===== src/rtl/yasac_io.sv =====
// yasac_io: parametrised bank of NOUT registered output ports and NIN synchronised input ports with change-flag interrupt.
// Latency: writes land on pout one edge later; reads return rdata/rvalid one edge after rd; pin changes reach the flags 3 edges later and irq 4 edges later.
// Backpressure: none; one access per cycle, reads may issue every cycle and always complete.
module yasac_io #(
  parameter int W    = 8,
  parameter int NOUT = 8,
  parameter int NIN  = 8,
  parameter int AW   = 5
) (
  input  logic                clk,
  input  logic                reset,
  input  logic [AW-1:0]       addr,
  input  logic                wr,
  input  logic [W-1:0]        wdata,
  input  logic                rd,
  output logic [W-1:0]        rdata,
  output logic                rvalid,
  output logic [NOUT*W-1:0]   pout,
  input  logic [NIN*W-1:0]    pin,
  output logic                irq
);

  // Flag and mask registers sit directly above the input ports.
  localparam logic [AW-1:0] FLAG_ADDR = AW'(NOUT + NIN);
  localparam logic [AW-1:0] MASK_ADDR = AW'(NOUT + NIN + 1);

  // The mask is read and written as a single word, and every register needs an address.
  if (W < NIN || NOUT + NIN + 2 > 2 ** AW) begin : g_param_check
    $error("yasac_io: need W >= NIN and NOUT+NIN+2 <= 2**AW");
  end

  // s1/s2 form the synchroniser; s3 is the previous s2, used only for edge detection.
  logic [NIN*W-1:0] s1, s2, s3;
  logic [NIN-1:0]   flag;
  logic [NIN-1:0]   mask;
  logic [NIN-1:0]   chg;
  logic [NIN-1:0]   clr;
  logic [W-1:0]     rd_mux;

  // Read data selection from current register contents, so a read colliding with a write sees the old value.
  always_comb begin
    rd_mux = '0;
    for (int i = 0; i < NOUT; i++) begin
      if (addr == AW'(i)) rd_mux = pout[i*W +: W];
    end
    for (int j = 0; j < NIN; j++) begin
      if (addr == AW'(NOUT + j)) rd_mux = s2[j*W +: W];
    end
    if (addr == FLAG_ADDR) rd_mux = W'(flag);
    if (addr == MASK_ADDR) rd_mux = W'(mask);
  end

  // Per-port change detection and flag clear requests (input-port read or write-1-to-clear).
  always_comb begin
    chg = '0;
    clr = '0;
    for (int j = 0; j < NIN; j++) begin
      chg[j] = |(s2[j*W +: W] ^ s3[j*W +: W]);
      if (rd && addr == AW'(NOUT + j)) clr[j] = 1'b1;
    end
    if (wr && addr == FLAG_ADDR) clr = clr | wdata[NIN-1:0];
  end

  // Two-flop synchroniser plus history stage for every input bit.
  always_ff @(posedge clk or negedge reset) begin
    if (!reset) begin
      s1 <= '0;
      s2 <= '0;
      s3 <= '0;
    end else begin
      s1 <= pin;
      s2 <= s1;
      s3 <= s2;
    end
  end

  // Flags (a new change wins over a clear on the same edge), mask, and registered interrupt.
  always_ff @(posedge clk or negedge reset) begin
    if (!reset) begin
      flag <= '0;
      mask <= '0;
      irq  <= 1'b0;
    end else begin
      flag <= chg | (flag & ~clr);
      if (wr && addr == MASK_ADDR) mask <= wdata[NIN-1:0];
      irq  <= |(flag & mask);
    end
  end

  // Output port registers; writes to any non-output address leave them alone.
  always_ff @(posedge clk or negedge reset) begin
    if (!reset) begin
      pout <= '0;
    end else if (wr) begin
      for (int i = 0; i < NOUT; i++) begin
        if (addr == AW'(i)) pout[i*W +: W] <= wdata;
      end
    end
  end

  // Registered read port; rdata holds its last value between reads.
  always_ff @(posedge clk or negedge reset) begin
    if (!reset) begin
      rdata  <= '0;
      rvalid <= 1'b0;
    end else begin
      rvalid <= rd;
      if (rd) rdata <= rd_mux;
    end
  end

endmodule

===== config.mk =====
export PLATFORM = ihp-sg13g2
export DESIGN_NAME = yasac_io
export DESIGN_NICKNAME = d
export VERILOG_FILES = /design/src/rtl/yasac_io.sv
export SDC_FILE = /design/constraint.sdc
export NUM_CORES = 1
export LEC_CHECK = 0
export BUFFER_PORTS_ARGS = -buffer_cell sg13g2_buf_2
export CORE_ASPECT_RATIO = 0.7
export CORE_MARGIN = 25
export CORE_UTILIZATION = 60
export DETAILED_ROUTE_END_ITERATION = 6
export PLACE_DENSITY = 0.95
export SLEW_MARGIN = 15
export SYNTH_ARGS = -nofsm -noshare
export SYNTH_HDL_FRONTEND = slang
export SYNTH_SLANG_ARGS = --single-unit

===== constraint.sdc =====
create_clock -name clk -period 2.2 [get_ports clk]
set_input_delay 0.44 -clock clk [delete_from_list [all_inputs] [get_ports clk]]
set_output_delay 0.44 -clock clk [all_outputs]
set_load 0.005 [all_outputs]

Word-level counts from Yosys, hierarchy flattened
Cells that the tools add are included.
Widths: inputs -> output; s select.
Storage, ports and cells
  register bits: 282
  input bits: 81
  output and inout bits: 74
  word-level logic and storage cells: 101
Cells by class
  eq/ne operators: 17
  mux-type cells: 27
  bitwise logic cells: 13
  reductions and logical operators: 28
Operators by type and width (count)
  $mux 8: 19
  $reduce_or 8->1: 9
  $xor 8x8->8: 8
  $eq 5x4->1 const B: 8
  $eq 5x3->1 const B: 4
  $and 8x8->8: 2
  $or 8x8->8: 2
  $reduce_and 2->1: 8
  $eq 5x2->1 const B: 2
  $eq 5x5->1 const B: 2
  $logic_and 1x1->1: 10
  $mux 1: 8
  $not 8->8: 1
  $eq 5x1->1 const B: 1
  $logic_not 5->1: 1

Depth between registers and ports, before layout
Gate-level depths: netlist of the first run.
  word-level depth: 19
  mapped depth: 8

Least setup slack after synthesis of the first run
No wires, ideal clock.
  kind: input to register
  start point: input port addr[1]
  end point: register pout[15]
  library setup time: 118 ps
  arrival: 1224 ps
  slack: 858 ps
  stages on the path: 7
  cells stage by stage: buf_16 > or2_1 > buf_4 > nor4_2 > nand2_2 > buf_8 > mux2_1
Between the ends
  word-level cells in the longest chain between the ends: 2
RTL lines
  from (decl): line 12  | input logic [AW-1:0] addr,
  $eq 5x1->1: line 96  | if (addr == AW'(i)) pout[i*W +: W] <= wdata;
  $reduce_and 2->1 (no source line)
  to (signal, indexed assignment): line 96
  to (decl): line 18  | output logic [NOUT*W-1:0] pout,
Every way passes these cells.
A chain may end at the register's enable or synchronous reset.

Worst setup path in the final report of the first run
  start point: input port addr[1]
  end point: register pout[61]
Between the ends
  word-level cells in the longest chain between the ends: 2
RTL lines (line)
  $eq 5x3->1: 96
  $reduce_and 2->1 (no source line)
Every way passes these cells.

==> results of run 1 <==
## power by group through the flow
stage	combinational (mW)	clock, mW	sequential [mW]
detailed placement	0.771	0	7.62
CTS	0.788	4.50	7.59
global placement	0.743	0	7.61
floorplan	0.340	0	7.51
global route	0.845	4.69	7.62
finish	0.788	4.50	7.60
## state kept, by name (all words and copies together), names as in the netlist
name / count
mask: 8
s3: 64
s2: 64
rvalid: 1
rdata: 8
irq: 1
s1: 64
pout: 64
flag: 8
## through the flow
| step | cell area, sq um | total power, mW | hold WS, ns | std cells |
|---|---|---|---|---|
| 6_report | 23200 | 12.9 | 0.189 | 985 |
| 5_1_grt | 23200 | 13.2 | 0.189 | 985 |
| 4_1_cts | 23200 | 12.9 | 0.191 | 985 |
| 3_5_place_dp | 21100 | 8.39 | 0.184 | 935 |
| 3_3_place_gp | 21100 | 8.35 | 0.184 | 935 |
| 2_1_floorplan | 19400 | 7.85 | 0.184 | 731 |
## kinds of logic after synthesis
group | Yosys count
mux | 90
buf+inv | 71
xor+xnor | 64
compound gates | 72
flops | 282
simple gates | 152
## final timing paths
| path | start | endpoint | slack [ns] | cells past startpoint |
|---|---|---|---|---|
| setup / recovery | addr[1] | pout[61] | 0.62 | 6 |
| hold / removal | s1[41] | s2[41] | 0.19 | 0 |
| setup reg to reg | s2[25] | rdata[1] | 1.20 | 5 |
| hold reg to reg | s1[41] | s2[41] | 0.19 | 0 |
| max in group asynchronous | reset | mask[1] | 1.10 | 4 |
| min in group asynchronous | reset | s1[23] | 0.36 | 1 |
## final cells by class
cell class | count | area (sq um)
Sequential cell | 282 | 13800
Clock buffer | 50 | 2070
Timing Repair Buffer | 250 | 2130
Inverter | 25 | 138
Fill cell | 1123 | 8470
Multi-Input combinational cell | 378 | 5000
## metal layers
metal | vias to the layer above | GRT usage (%) | share of wire (%)
Metal5 | - | 0.249 | 1.2
Metal1 | 3325 | - | -
Metal4 | 53 | 0.928 | 6.6
Metal3 | 446 | 17.1 | 44
Metal2 | 3382 | 25.6 | 48
## cells in the mapped netlist (2+ instances only)
library cell  instances  area share, %
nor3_2                2           0.17
buf_8                 2           0.24
nor3_1                5           0.23
nand3_1              18           0.84
a22oi_1              43            2.4
a21oi_1               2          0.093
nor4_2                3           0.34
nor4_1               19            1.1
dfrbpq_1            282             71
nor2b_1               5           0.23
buf_1                15           0.56
nand4_1              16           0.90
a221oi_1             15            1.1
a21o_1                4           0.26
mux2_1               89            8.3
nand2b_1              7           0.33
and4_1               10           0.75
inv_1                24           0.67
buf_4                 7           0.52
nand2_1              15           0.56
or2_1                 4           0.19
buf_2                21           0.98
nor2_1               13           0.49
o21ai_1               8           0.37
nand3b_1             12           0.78
and2_1                9           0.42
xor2_1               64            4.8
and3_1               10           0.65
## worst max-delay path, stage by stage
cell and delay, ns:
buf_2 0.11, buf_1 0.19, and2_1 0.22, and3_1 0.25
nand2_1 0.33, mux2_1 0.22
==> impl_metrics.yaml, run 1 <==
run_status:
  outcome: "completed"
power_and_ir_drop:
  power_frac_comb_pct: 6.1
  p_clk_share_pct: 34.9
  seq_power_share_pct: 59.0
  switchingPower_mw: 2.16
  ir_worst_vdd_mv: 9.95
  p_int_mw: 10.7
  power.density_nw_per_um2: 556
  p_leak_nw: 746
  power.share.switching_pct: 16.8
route:
  wl_per_cell_um: 44.3
  wl_metal4_um: 2890
  first_pass_iters: 6
  wl_um: 43600
  vias: 7206
  drt_iter0_drc: 607
  ant_nets: 0
  route.metal3.wl_um: 19400
  vias_per_cell: 7.32
  routedLengthmetal2_um: 20900
  remaining_drc_errors: 0
yosys:
  synth_area_sq_um: 19400
  synth-main-ff-cell: "dfrbpq_1"
  synth_area_per_cell_sq_um: 26.6
  synth_warnings: 1
  muxShareOfSynthArea_pct: 8.50
  syn-num-nets: 812
  synth_cells: 731
  synth_cell_types: 35
  synth_compound_area_share_pct: 4.25
  synth-xor-area-share_pct: 4.78
  ys_ff_latch: 282
  synth_comb_area_leader: "multiplexers"
  yosysSeqAreaShare_pct: 71.1
  yosys.area_share.simple_pct: 8.17
finish:
  antenna_cells: 0
  final_layout_size_suffix_gt1_share_pct: 22.7
  final_common_cell: "dfrbpq_1"
  syn2layout_area_growth_pct: 19.1
  final_core_util_pct: 73.2
  layout_common_cells: "dfrbpq_1, buf_2, mux2_1"
  final_nets: 1063
critical_path:
  critPathRequiredTime_ns: 2.38
  start_kind: "input port"
  crit_type: "in2reg"
  arrival_ns: 1.76
  crit_path_max_fanout: 8
  endpoint_kind: "flop"
clocking:
  cts_inserted_buffers: 45
  tritoncts: "done"
  clk_pin_slew_ns: 0.03
  clock_latency_ns: 0.31
  clockBufferDepth: 3
  post_cts.repair.setup_buffers: 0
  numClockSinks: 282
  cts_root_buf: "buf_8"
  htree_levels: 3
  cts_hold_buf: 0
  cts.repair.resized: 0
timing:
  tightest_slew_ns: 0.489
  rsz0062_at_grt: "false"
  clock_skew_ns: 0.0134
  drv_fanout: 0
  tns_ns: 0
  hold_viol: 0
  fmax_ghz: 0.633
  slew_headroom_pct: 80.5
  setup_viol: 0
  fin_crit_sh_pct: 71.8
  period_needed_ns: 1.58
  slew_viol_final: 0
  worst_slack_ns: 0.620
run:
  cap_violations: 0
placement:
  post-place-ws_ns: 0.406
  io_buffers: 154
  hpwl_um: 32600
  routabilityCongestion: 0.610
floorplan:
  io-pin-count: 155
  core_sq_um: 31600
  rows: 39
  die_y_um: 201
  die_w_um: 265
  tapCellCount: 0
  dieArea_sq_um: 53200
  start_util_pct: 61.5
global_route:
  grt_start_max_net_pins: 9
  grt_antenna_before_repair: 0
  gr-usage-all-layers_pct: 10.7
  grt_pass1_vias: 7380
  gr-total-overflow: 0
  grt_pass1_wl_um: 62700
min_path:
  hold_class: "reg2reg"
(Power assumes the default switching activity.)
==> inputs of run 2 (changes only) <==
--- a/config.mk
+++ b/config.mk
@@ -5,12 +5,13 @@
 export SDC_FILE = /design/constraint.sdc
 export NUM_CORES = 1
 export LEC_CHECK = 0
+export ABC_AREA = 1
 export BUFFER_PORTS_ARGS = -buffer_cell sg13g2_buf_2
 export CORE_ASPECT_RATIO = 0.7
 export CORE_MARGIN = 25
-export CORE_UTILIZATION = 60
+export CORE_UTILIZATION = 51
 export DETAILED_ROUTE_END_ITERATION = 6
-export PLACE_DENSITY = 0.95
+export PLACE_DENSITY = 0.86
 export SLEW_MARGIN = 15
 export SYNTH_ARGS = -nofsm -noshare
 export SYNTH_HDL_FRONTEND = slang
==> constraint.sdc (replaced) <==
create_clock -name clk -period 1.4 [get_ports clk]
set_input_delay 0.28 -clock clk [delete_from_list [all_inputs] [get_ports clk]]
set_output_delay 0.28 -clock clk [all_outputs]
set_load 0.005 [all_outputs]
==> impl_metrics.yaml, run 2 <==
run_status:
  outcome: "completed"
critical_path:
  arrival_ns: 1.42
  endpoint_kind: "flop"
  cp.depth: 11
  crit_top_cell: "nor2b_1"
  cpLargestDelayFamily: "simple AND/OR/NAND/NOR gates"
  start_kind: "input port"
  crit_buf_inv: 3
  path_cells: "buf_2 > nand3_1 > buf_2 > buf_1 > nor2_2 > nand2_1 > nand2_1 > nor2b_1 > nand3_1 > nor2b_1 > nor2b_1"
  ff2ff_path_depth: 4
  slowest_stage: "buf_1"
  reg2reg_to: "flag[3]"
  slowest_delay_ns: 0.19
  reg2reg_slack_ns: 0.41
  critPathRequiredTime_ns: 1.58
  endpoint: "rdata[4]"
  cp-startpoint: "addr[0]"
  crit_path_max_fanout: 8
  crit_type: "in2reg"
  reg2reg_from: "s2[31]"
route:
  wl_um: 44900
  first_pass_iters: 5
  drt_iter0_drc: 535
  wl_per_cell_um: 35.5
  vias: 8072
  remaining_drc_errors: 0
  ant_nets: 0
  vias_per_cell: 6.39
floorplan:
  die_w_um: 285
  core_sq_um: 38200
  dieArea_sq_um: 61300
  start_util_pct: 51.9
  io-pin-count: 155
  die_y_um: 215
  rows: 43
  tapCellCount: 0
yosys:
  synth_top_area_share_pct: 69.8
  synth-main-ff-cell: "dfrbpq_1"
  synth_cell_types: 24
  synth_comb_area_leader: "simple AND/OR/NAND/NOR gates"
  syn-num-nets: 1036
  yosysSeqAreaShare_pct: 69.8
  ys_ff_latch: 282
  synth_area_sq_um: 19800
  synth_warnings: 1
  synth_cells: 955
  yosys-top-cells-count: "dfrbpq_1, nand2_1, o21ai_1, nor2_1, xnor2_1"
  synth_most_common_cell: "dfrbpq_1"
  synth-xor-area-share_pct: 4.70
  muxShareOfSynthArea_pct: 0
  synth_top_area_cell: "dfrbpq_1"
  synthTopCellsByArea: "dfrbpq_1, nand2_1, o21ai_1"
  synth_area_per_cell_sq_um: 20.7
  yosys.area_share.simple_pct: 18.0
  synth_compound_area_share_pct: 4.55
placement:
  placed_cell_area_sq_um: 22100
  io_buffers: 154
  routabilityCongestion: 0.576
  post-place-ws_ns: -0.0660
  dp.cells: 1213
  hpwl_um: 35300
global_route:
  grt_pass1_wl_um: 65100
  grt_antenna_before_repair: 0
  grt_pass1_vias: 8073
  grt_start_max_net_pins: 9
  gr-total-overflow: 0
  gr-usage-all-layers_pct: 9.54
clocking:
  cts_hold_buf: 0
  tritoncts: "done"
  post_cts.repair.setup_buffers: 0
  clockBufferDepth: 3
  cts_inserted_buffers: 45
  numClockSinks: 282
  cts.repair.resized: 0
  htree_levels: 3
  clock_latency_ns: 0.31
  clk_pin_slew_ns: 0.03
  cts_root_buf: "buf_8"
timing:
  setup_viol: 0
  tns_ns: 0
  clock_skew_ns: 0.0122
  worst_slack_ns: 0.163
  fmax_ghz: 0.808
  whs_ns: 0.0596
  rsz0062_at_grt: "false"
  hold_viol: 0
  slew_headroom_pct: 84.6
  period_needed_ns: 1.24
  tightest_slew_ns: 0.386
  slew_viol_final: 0
  drv_fanout: 0
  fin_crit_sh_pct: 88.4
finish:
  final_layout_size_suffix_gt1_share_pct: 22.6
  antenna_cells: 0
  fin_area_sq_um: 24100
  final_core_util_pct: 63.3
  final_common_cell: "dfrbpq_1"
  syn2layout_area_growth_pct: 22.0
  n_fill_cell: 1726
  layout_common_cells: "dfrbpq_1, nand2_1, buf_2"
  fin_cells: 1263
  final_nets: 1341
min_path:
  min_path_cells: 1
  hold_class: "in2reg"
power_and_ir_drop:
  p_leak_nw: 1080
  finalPower_mw: 20.1
  ir_worst_vdd_mv: 12.9
  power.density_nw_per_um2: 833
run:
  cap_violations: 0
run 2: changes by cell type after synthesis, moves of 15 or more:
| cell | before | now |
|---|---|---|
| nor4_1 | 19 | 4 |
| mux2_1 | 89 | 0 |
| o21ai_1 | 8 | 86 |
| nand3_1 | 18 | 47 |
| a22oi_1 | 43 | 0 |
| xor2_1 | 64 | 12 |
| nor2b_1 | 5 | 50 |
| inv_1 | 24 | 41 |
| xnor2_1 | 0 | 52 |
| nand2_1 | 15 | 207 |
| nor3_1 | 5 | 31 |
| nor2_1 | 13 | 63 |
run 2: how the worst min path moves through the flow:
stage	start	endpoint	slack, ns
detailed placement	s1[34]	s2[34]	0.18
finish	pin[11]	s1[11]	0.06
global route	pin[12]	s1[12]	0.02
CTS	pin[16]	s1[16]	0.03
global placement	s1[7]	s2[7]	0.18
floorplan	s1[0]	s2[0]	0.18
run 2: power breakdown:
part	internal (mW)	switching (mW)	total, mW
Clock	4.71	2.29	7.00
Sequential	11.5	0.368	11.9
Combinational	0.563	0.674	1.24
Total	16.8	3.33	20.1
run 2: routing by layer:
metal | vias to the layer above | GRT usage [%] | routed length, um
Metal2 | 3781 | 21.8 | 20600
Metal1 | 3933 | - | -
Metal4 | 20 | 0.213 | 2270
Metal5 | - | 0 | 130
Metal3 | 338 | 16.7 | 21900
run 2: worst register-to-register path: cells and delay by family, from the launching register on:
kind / cells / stage delay [ns]
AO/OA/AOI/OAI: 1 / 0.10
flip-flops: 1 / 0.22
AND/OR/NAND/NOR: 2 / 0.41
XOR/XNOR: 1 / 0.14
run 2: cells by family (layout without fill, tap and decap cells):
group,after synthesis,after routing
and+or+nand+nor,440,440
DFF,282,282
AOI/OAI and AO/OA,98,98
buffers and inverters,71,379
xor gates and xnor gates,64,64
run 2: layout make-up:
class | instances | area [sq um] | area share, %
clock buffers | 50 | 2070 | 8.58
inverters | 45 | 256 | 1.06
multi-input cells | 602 | 5400 | 22.4
flip-flops and latches | 282 | 13800 | 57.2
repair buffers | 284 | 2600 | 10.8
==> inputs of run 3 (changes only) <==
--- a/config.mk
+++ b/config.mk
@@ -12,6 +12,7 @@
 export CORE_UTILIZATION = 51
 export DETAILED_ROUTE_END_ITERATION = 6
 export PLACE_DENSITY = 0.86
+export SETUP_SLACK_MARGIN = 0.4
 export SLEW_MARGIN = 15
 export SYNTH_ARGS = -nofsm -noshare
 export SYNTH_HDL_FRONTEND = slang
==> constraint.sdc (replaced) <==
create_clock -name clk -period 1.4 [get_ports clk]
set_input_delay 0.42 -clock clk [delete_from_list [all_inputs] [get_ports clk]]
set_output_delay 0.42 -clock clk [all_outputs]
set_load 0.005 [all_outputs]
==> impl_metrics.yaml, run 3 (same netlist as run 2, synthesis figures left out) <==
run_status:
  outcome: "completed"
route:
  drt_iter0_drc: 1000
  wl_um: 57300
  vias: 9702
  ant_nets: 0
  vias_per_cell: 6.89
  first_pass_iters: 5
  remaining_drc_errors: 0
  wl_per_cell_um: 40.7
finish:
  final_core_util_pct: 72.5
  antenna_cells: 0
  final_common_cell: "dfrbpq_1"
  final_nets: 1486
  final_layout_size_suffix_gt1_share_pct: 38.0
  fin_cells: 1408
  layout_common_cells: "dfrbpq_1, buf_1, nand2_1"
  n_fill_cell: 1311
  syn2layout_area_growth_pct: 39.9
global_route:
  gr-usage-all-layers_pct: 11.0
  gr-total-overflow: 0
  grt_pass1_vias: 9000
  grt_start_max_net_pins: 9
  grt_antenna_before_repair: 0
  grt_pass1_wl_um: 74500
floorplan:
  core_sq_um: 38200
  dieArea_sq_um: 61300
  die_w_um: 285
  tapCellCount: 0
  rows: 43
  die_y_um: 215
  io-pin-count: 155
  start_util_pct: 51.9
critical_path:
  path_cells: "buf_16 > buf_1 > nor3_2 > buf_1 > buf_2 > nand3_1 > nand2_1 > nor2_2 > nand3_1 > nor2b_1 > nor2b_1"
  slowest_stage: "nand3_1"
  cp-startpoint: "addr[1]"
  arrival_ns: 1.47
  reg2reg_slack_ns: 0.34
  crit_type: "in2reg"
  ff2ff_path_depth: 8
  reg2reg_from: "pout[59]"
  crit_path_max_fanout: 5
  critPathRequiredTime_ns: 1.59
  endpoint_kind: "flop"
  start_kind: "input port"
  endpoint: "rdata[4]"
  slowest_delay_ns: 0.18
  reg2reg_to: "rdata[3]"
power_and_ir_drop:
  ir_worst_vdd_mv: 12.0
  p_leak_nw: 986
  power.density_nw_per_um2: 768
timing:
  rsz0062_at_grt: "true"
  drv_fanout: 0
  clock_skew_ns: 0.0133
  slew_viol_final: 0
  slew_headroom_pct: 82.3
  hold_viol: 0
  fin_crit_sh_pct: 91.5
  tightest_slew_ns: 0.443
  whs_ns: 0.189
  period_needed_ns: 1.28
  fmax_ghz: 0.781
  setup_viol: 0
  tns_ns: 0
clocking:
  htree_levels: 3
  cts_root_buf: "buf_8"
  clockBufferDepth: 3
  cts_inserted_buffers: 45
  tritoncts: "done"
  clock_latency_ns: 0.31
  clk_pin_slew_ns: 0.03
  numClockSinks: 282
min_path:
  hold_class: "reg2reg"
placement:
  dp.cells: 1231
  io_buffers: 154
  hpwl_um: 36100
  routabilityCongestion: 0.586
run:
  cap_violations: 0
==> run 3: cell types whose count changed in the layout (fill, tap and decap cells not counted), sizes merged <==
cell / change
buf: +145
==> run 3: layout make-up <==
class | count | area, sq um | area share, %
clock buffer | 50 | 2070 | 7.49
inverter | 45 | 299 | 1.08
multi-input combinational | 602 | 5860 | 21.2
sequential | 282 | 13900 | 50.4
timing repair buffer | 429 | 5500 | 19.9
==> run 3: metrics by stage <==
step,cell area (sq um),setup slack (ns),total power [mW]
2_1_floorplan,19900,0.155,12.3
3_3_place_gp,22500,-0.163,13.1
3_5_place_dp,22500,-0.193,13.2
4_1_cts,26800,0.333,20.9
5_1_grt,27700,0.0931,21.6
6_report,27700,0.120,21.3
==> run 3: worst min path at each step <==
stage / to / from / cells past startpoint
floorplan: s2[0] / s1[0] / 0
global placement: s2[23] / s1[23] / 0
detailed placement: s2[1] / s1[1] / 0
CTS: s1[42] / pin[42] / 1
global route: s1[59] / pin[59] / 1
finish: s2[47] / s1[47] / 0
==> run 3: critical path, delay by kind of cell <==
family | cells | cell delay, ns
simple gates | 7 | 0.68
buf+inv | 4 | 0.36
==> run 3: power breakdown <==
| group | internal, mW | switching (mW) |
|---|---|---|
| clock network | 4.71 | 2.39 |
| registers | 11.6 | 0.362 |
| logic | 1.20 | 1.02 |
| total | 17.5 | 3.77 |
==> run 3: timing repair <==
action | 4_1_cts | 5_1_grt
pin swaps | 31 | 25
endpoints found under the setup margin | 157 | 162
cloned | 0 | 0
hold buffers | 0 | 0
resized for setup | 223 | 112
setup buffers | 95 | 32
==> run 3: layer usage <==
metal	global-route usage [%]	wire [um]
Metal4	0.818	6850
Metal2	25.7	25000
Metal5	0.179	550
Metal3	18.0	24900
